File: src/rtl/addr_hash_pipe.sv
`default_nettype none
// ----------------------------------------------------------------------------
// addr_hash_pipe: 3-stage fold / multiply-add-shift address-to-bucket hasher
// Rev 1.0
// ----------------------------------------------------------------------------
module addr_hash_pipe #(
  parameter int ADDR_WIDTH     = 64,
  parameter int MAX_LG_BUCKETS = 16,
  parameter int TAG_WIDTH      = 8
) (
  input  logic                        clk,
  input  logic                        rst_n,
  input  logic                        in_valid,
  output logic                        in_ready,
  input  logic [ADDR_WIDTH-1:0]       in_addr,
  input  logic [TAG_WIDTH-1:0]        in_tag,
  output logic                        out_valid,
  input  logic                        out_ready,
  output logic [MAX_LG_BUCKETS-1:0]   out_bucket,
  output logic [TAG_WIDTH-1:0]        out_tag,
  input  logic                        cfg_valid,
  output logic                        cfg_ready,
  input  logic [31:0]                 cfg_num_buckets,
  input  logic [ADDR_WIDTH/2-1:0]     cfg_coe_a,
  input  logic [ADDR_WIDTH/2-1:0]     cfg_coe_b,
  output logic                        cfg_err
);

  localparam int W   = ADDR_WIDTH / 2;
  localparam int LGW = $clog2(W + 1);

  typedef enum logic [1:0] {
    RUN   = 2'd0,
    DRAIN = 2'd1,
    APPLY = 2'd2
  } state_t;

  state_t                    state;
  logic [LGW-1:0]            lg;
  logic [W-1:0]              coe_a;
  logic [W-1:0]              coe_b;

  logic                      s1_valid;
  logic [W-1:0]              s1_x;
  logic [TAG_WIDTH-1:0]      s1_tag;
  logic                      s2_valid;
  logic [W-1:0]              s2_prod;
  logic [TAG_WIDTH-1:0]      s2_tag;

  logic                      advance;
  logic                      accept;
  logic [W-1:0]              fold;
  logic [W-1:0]              hash;
  logic [LGW-1:0]            shamt;
  logic [MAX_LG_BUCKETS-1:0] bucket;

  logic [31:0]               n_m1;
  logic [5:0]                req_lg;
  logic                      clamp;
  logic [LGW-1:0]            lg_next;

  assign advance  = !out_valid || out_ready;
  // A pending config blocks new requests in the very cycle it is seen.
  assign in_ready = (state == RUN) && advance && !cfg_valid;
  assign accept   = in_valid && in_ready;

  assign fold   = in_addr[ADDR_WIDTH-1:W] ^ in_addr[W-1:0];
  assign hash   = s2_prod + coe_b;
  assign shamt  = LGW'(W) - lg;
  assign bucket = (lg == '0) ? '0 : MAX_LG_BUCKETS'(hash >> shamt);

  // ceil(log2(n)) is the bit length of n-1 for n >= 2.
  assign n_m1 = cfg_num_buckets - 32'd1;
  always_comb begin
    req_lg = '0;
    if (cfg_num_buckets > 32'd1) begin
      for (int i = 0; i < 32; i++) begin
        if (n_m1[i]) req_lg = 6'(i + 1);
      end
    end
  end
  assign clamp   = req_lg > 6'(MAX_LG_BUCKETS);
  assign lg_next = clamp ? LGW'(MAX_LG_BUCKETS) : LGW'(req_lg);

  always_ff @(posedge clk or negedge rst_n) begin
    if (!rst_n) begin
      state     <= RUN;
      cfg_ready <= 1'b0;
      cfg_err   <= 1'b0;
      lg        <= '0;
      coe_a     <= W'(1);
      coe_b     <= '0;
    end else begin
      cfg_ready <= 1'b0;
      case (state)
        RUN: begin
          if (cfg_valid) state <= DRAIN;
        end
        DRAIN: begin
          if (!s1_valid && !s2_valid && !out_valid) begin
            state     <= APPLY;
            cfg_ready <= 1'b1;
          end
        end
        APPLY: begin
          lg    <= lg_next;
          coe_a <= cfg_coe_a;
          coe_b <= cfg_coe_b;
          if (clamp) cfg_err <= 1'b1;
          state <= RUN;
        end
        default: state <= RUN;
      endcase
    end
  end

  // All stages move in lockstep; a stalled output freezes the whole pipe.
  always_ff @(posedge clk or negedge rst_n) begin
    if (!rst_n) begin
      s1_valid   <= 1'b0;
      s1_x       <= '0;
      s1_tag     <= '0;
      s2_valid   <= 1'b0;
      s2_prod    <= '0;
      s2_tag     <= '0;
      out_valid  <= 1'b0;
      out_bucket <= '0;
      out_tag    <= '0;
    end else if (advance) begin
      s1_valid  <= accept;
      s2_valid  <= s1_valid;
      out_valid <= s2_valid;
      if (accept) begin
        s1_x   <= fold;
        s1_tag <= in_tag;
      end
      if (s1_valid) begin
        s2_prod <= coe_a * s1_x;
        s2_tag  <= s1_tag;
      end
      if (s2_valid) begin
        out_bucket <= bucket;
        out_tag    <= s2_tag;
      end
    end
  end

endmodule
`default_nettype wire

File: config.mk
export PLATFORM = asap7
export DESIGN_NAME = addr_hash_pipe
export DESIGN_NICKNAME = d
export VERILOG_FILES = /design/src/rtl/addr_hash_pipe.sv
export SDC_FILE = /design/constraint.sdc
export NUM_CORES = 2
export LEC_CHECK = 0
export BUFFER_PORTS_ARGS = -buffer_cell BUFx2_ASAP7_75t_R
export CAP_MARGIN = 40
export CORE_ASPECT_RATIO = 0.7
export CORE_MARGIN = 3
export CORE_UTILIZATION = 63
export CORNER = TC
export CTS_CLUSTER_SIZE = 14
export DETAILED_ROUTE_END_ITERATION = 16
export GPL_TIMING_DRIVEN = 0
export MAX_ROUTING_LAYER = M5
export PLACE_DENSITY_LB_ADDON = 0.25
export SETUP_SLACK_MARGIN = 5.0
export SLEW_MARGIN = 40
export SYNTH_ARGS = -nofsm -noshare
export SYNTH_HDL_FRONTEND = slang
export SYNTH_SLANG_ARGS = --single-unit
File: constraint.sdc
# times in ps, capacitances in fF
create_clock -name clk -period 1520 [get_ports clk]
set_input_delay 76 -clock clk [delete_from_list [all_inputs] [get_ports clk]]
set_output_delay 76 -clock clk [all_outputs]
set_load 2 [all_outputs]
After elaboration in Yosys (flattened, before gate mapping)
Cells that the tools add are included.
Widths: inputs -> output; s select.
{"block": "totals", "ff_bits": 181, "in_bits": 173, "output_inout_bits": 28, "word_cells": 84}
{"block": "op_classes", "addsub": 3, "n_mul": 1, "order_cmp": 2, "n_eq_ne": 4, "n_shift": 1, "muxes": 40, "bitwise_logic": 1, "reduce_logical": 17}
{"op": "$mux 6", "count": 33}
{"op": "$add 32x32->32", "count": 1}
{"op": "$gt 32x1->1 const B", "count": 1}
{"op": "$mul 32x32->32", "count": 1}
{"op": "$shr 32x6->16", "count": 1}
{"op": "$sub 32x1->32 const B", "count": 1}
{"op": "$xor 32x32->32", "count": 1}
{"op": "$mux 16", "count": 1}
{"op": "$reduce_and 2->1", "count": 5}
{"op": "$gt 6x5->1 const B", "count": 1}
{"op": "$logic_not 6->1", "count": 1}
{"op": "$sub 6x6->6 const A", "count": 1}
{"op": "$logic_and 1x1->1", "count": 5}
{"op": "$logic_not 1->1", "count": 4}
{"op": "$mux 2", "count": 2}
{"op": "$ne 2x2->1 const B", "count": 2}
{"op": "$pmux 2 s2", "count": 1}
{"op": "$mux 1", "count": 3}
{"op": "$eq 2x1->1 const B", "count": 1}
{"op": "$eq 2x2->1 const B", "count": 1}
{"op": "$logic_not 2->1", "count": 1}
{"op": "$logic_or 1x1->1", "count": 1}

Logic depth before layout (Yosys ltp)
{"block": "depth", "ltp_word": 36, "depth_mapped": 36, "depth_no_buf": 32}

Worst setup path before layout
No wires, ideal clock.
{"block": "synth_timing", "kind": "register to register", "startpoint": "register coe_a[0]", "endpoint": "register s2_prod[30]", "setup_ps": 19.2, "arrival_time_ps": 1137.5, "required_ps": 1500.8, "slack_ps": 363.2, "stages_incl_launch_ff": 37, "n_path_buf": 4, "period_less_slack_ps": 1156.8, "cell_sequence": "DFFASRHQNx1 -> BUFx2 -> BUFx2 -> BUFx2 -> BUFx2 -> NOR2x1 -> FAx1 -> INVx1 -> FAx1 -> INVx1 -> FAx1 -> OR3x1 -> AO21x1 -> OA21x2 -> OA21x2 -> XNOR2x2 -> XOR2x2 -> FAx1 -> INVx1 -> FAx1 -> INVx1 -> FAx1 -> INVx1 -> FAx1 -> MAJx2 -> AO21x1 -> AO21x1 -> OA21x2 -> AO221x1 -> AOI221x1 -> AOI211x1 -> OR2x2 -> MAJx2 -> MAJx2 -> OA21x2 -> XNOR2x2 -> AO21x1"}
{"block": "synth_between", "elab_chain_cells": 1}
{"item": "from (decl)", "line_no": "40", "rtl": "logic [W-1:0] coe_a;"}
{"item": "from (signal assigned)", "line_no": "107", "rtl": "coe_a <= cfg_coe_a;"}
{"item": "$mul 32x32->32", "line_no": "138", "rtl": "s2_prod <= coe_a * s1_x;"}
{"item": "to (signal assigned)", "line_no": "138"}
{"item": "to (decl)", "line_no": "47", "rtl": "logic [W-1:0] s2_prod;"}
Every way passes these cells.
A chain may end at the register's enable or synchronous reset.

Worst setup path in the final report
{"block": "layout_timing", "startpoint": "register coe_a[0]", "endpoint": "register s2_prod[31]"}
Same word-level chain as after synthesis.

==> metrics.txt <==
cells resized by post-CTS repair 0; worst hold path class input port to register; grt M3 use 0.215; GR Util M2 0.303; final worst-path cycle share 0.861; maximum fanout along the worst path 10; FF+latch area 68.2 um2; WL/cell 2.48 um; CTS H-tree lvls 4; Setup Viol. Count Final 0; crit-path max cell delay 121 ps; total global routing overflow 0; routed wl M4 2340 um; Core Area 630 um2; gr usage total 0.162; CP Capture Type register; area grow syn2layout 10.1%; Routed WL 10200 um; synthesized area 406 um2; Post-synth top flop DFFASRHQNx1; Final HPWL DP 8650 um; Yosys cell types 42; Syn Area/Cell 0.117 um2; crit path launch type register; Num CTS Buffers 17; most frequent cells in the layout INVx1 (740), NOR2x1 (646), BUFx2 (437); Synth area leader FAx1; Multi-input gate area 291 um2; DR pass1 iterations 6; register-to-register setup slack 211 ps; port bufs 198; RSZ-0062 raised after global routing no; skew final 16.6 ps; Initial Util 0.645; synthesized instance count 3480; Slew headroom 0.432; CTS clk-pin slew, worst paths 16 ps; M4 Use GR 0.0743; diodes inserted 0; register area share after synthesis 0.168; post-synthesis async set-or-reset flop share 1.00; clock buffer depth 2; Die Y 27.2 um; # fillers 3442; Vias 30500; io pins 201; Initial DRC Count 809; Routability Congestion 0.727; CP max stage cell FAx1; final cell count without fillers 4124; setup tns final 0 ps; most common cell after layout, fill and taps aside INVx1; dpl cells 4053; CTS tree done; most frequent CP cell FAx1; wire length on M2 3270 um; Die Wd 36.3 um; Synth Register Bits 180; Critical Path RT 1584 ps; TritonCTS Sinks 180; post-synth top area share 0.205; min Tclk post-route 1309 ps; antenna viol nets, final 0; Critical Path AT 1373 ps; die area 990 um2; Hold Fails Final Rpt 0; Max Cap Viol 0; global route hottest layer M2; vias in the first global route 27100; Hold Buf Count CTS 39; Post CTS Setup Buffer Count 0; global-route wire length before repair 15500 um; fin nets 4498; Synthesis Warnings 1; Rows 77; outcome complete, no violations; DR vias/cell 7.41; DR WL M3 4350 um; Worst Tran Pin Value 182 ps; Clock Tree Root BUFx8; synth top area cells FAx1 (20%), DFFASRHQNx1 (17%), NOR2x1 (14%), INVx1 (8.0%), XNOR2x2 (7.4%); CP Class register to register; DRC violations left 0; share of cells above drive strength 1 0.303; largest net degree at the start of global routing 63; fin. max-slew vios 0; Max Clock Freq 0.764 GHz; Clock Latency Late Sink 96 ps
## worst max-delay path, delay by kind of cell, from the launching register on
kind | cells | cell delay [ps]
AOI/OAI and AO/OA | 11 | 336
xor gates and xnor gates | 2 | 84
adders and majority gates | 6 | 356
buffers and inverters | 8 | 294
DFF | 1 | 79
and+or+nand+nor | 4 | 119
## layer usage
metal	part of all wire	vias to the layer above
M5	0.025	0
M3	0.43	3061
M1	-	10300
M7	0	-
M2	0.32	16900
M4	0.23	243
M6	0	0
## sequential cells by signal (all words and copies together) (netlist names)
register	flops
out_tag	8
out_bucket	16
out_valid	1
coe_a	32
cfg_err	1
state	2
s2_valid	1
lg	5
s2_tag	8
s1_tag	8
s2_prod	32
coe_b	32
cfg_ready	1
s1_x	32
s1_valid	1
## cells by family after synthesis
kind of cell	after synthesis	synth area share
flops	180	0.168
compound gates	494	0.134
fa+ha+maj	457	0.221
other cells	1	0.000108
simple gates	1102	0.241
buf+inv	942	0.116
xor+xnor	304	0.120
## layout make-up
class | count | share of cell area
multi-input cells | 2357 | 0.650
flip-flops and latches | 180 | 0.153
inverters | 740 | 0.0724
repair buffers | 240 | 0.0418
plain buffers | 202 | 0.0331
tie cells | 180 | 0.0176
clock buffers | 21 | 0.0133
well taps | 193 | 0.0126
clock inverters | 11 | 0.00649
## final timing paths
| kind | startpoint | to | cells after the start |
|---|---|---|---|
| max | coe_a[0] | s2_prod[31] | 31 |
| min reg2reg | cfg_err | cfg_err | 1 |
| min in group asynchronous | rst_n | s2_prod[27] | 2 |
| min | cfg_coe_b[18] | coe_b[18] | 2 |
| max reg2reg | coe_a[0] | s2_prod[31] | 31 |
| max in group asynchronous | rst_n | coe_a[0] | 4 |
## synth_stat cells (all sizes together), types with 43 or more instances
cell type / instances
INV: 740
NOR2: 646
FA: 407
BUF: 202
XNOR2: 190
DFFASRHQN: 180
AO21: 176
OA21: 119
NAND2: 117
XOR2: 114
OR2: 92
AND2: 80
OR3: 74
MAJ: 50
OA211: 43
## stage by stage
stage / util / cell area, um2 / worst slack [ps] / hold WS [ps]
2_1_floorplan: - / 414 / 363 / 49.3
5_1_grt: 0.710 / 447 / 166 / 6.19
3_3_place_gp: 0.689 / 434 / 241 / 55.6
4_1_cts: 0.710 / 447 / 213 / 1.54
6_report: 0.710 / 447 / 211 / 6.36
3_5_place_dp: 0.691 / 435 / 238 / 55.8
Power is not shown: default switching activity piles up to over one toggle a cycle in this logic, so the estimate is an artifact.
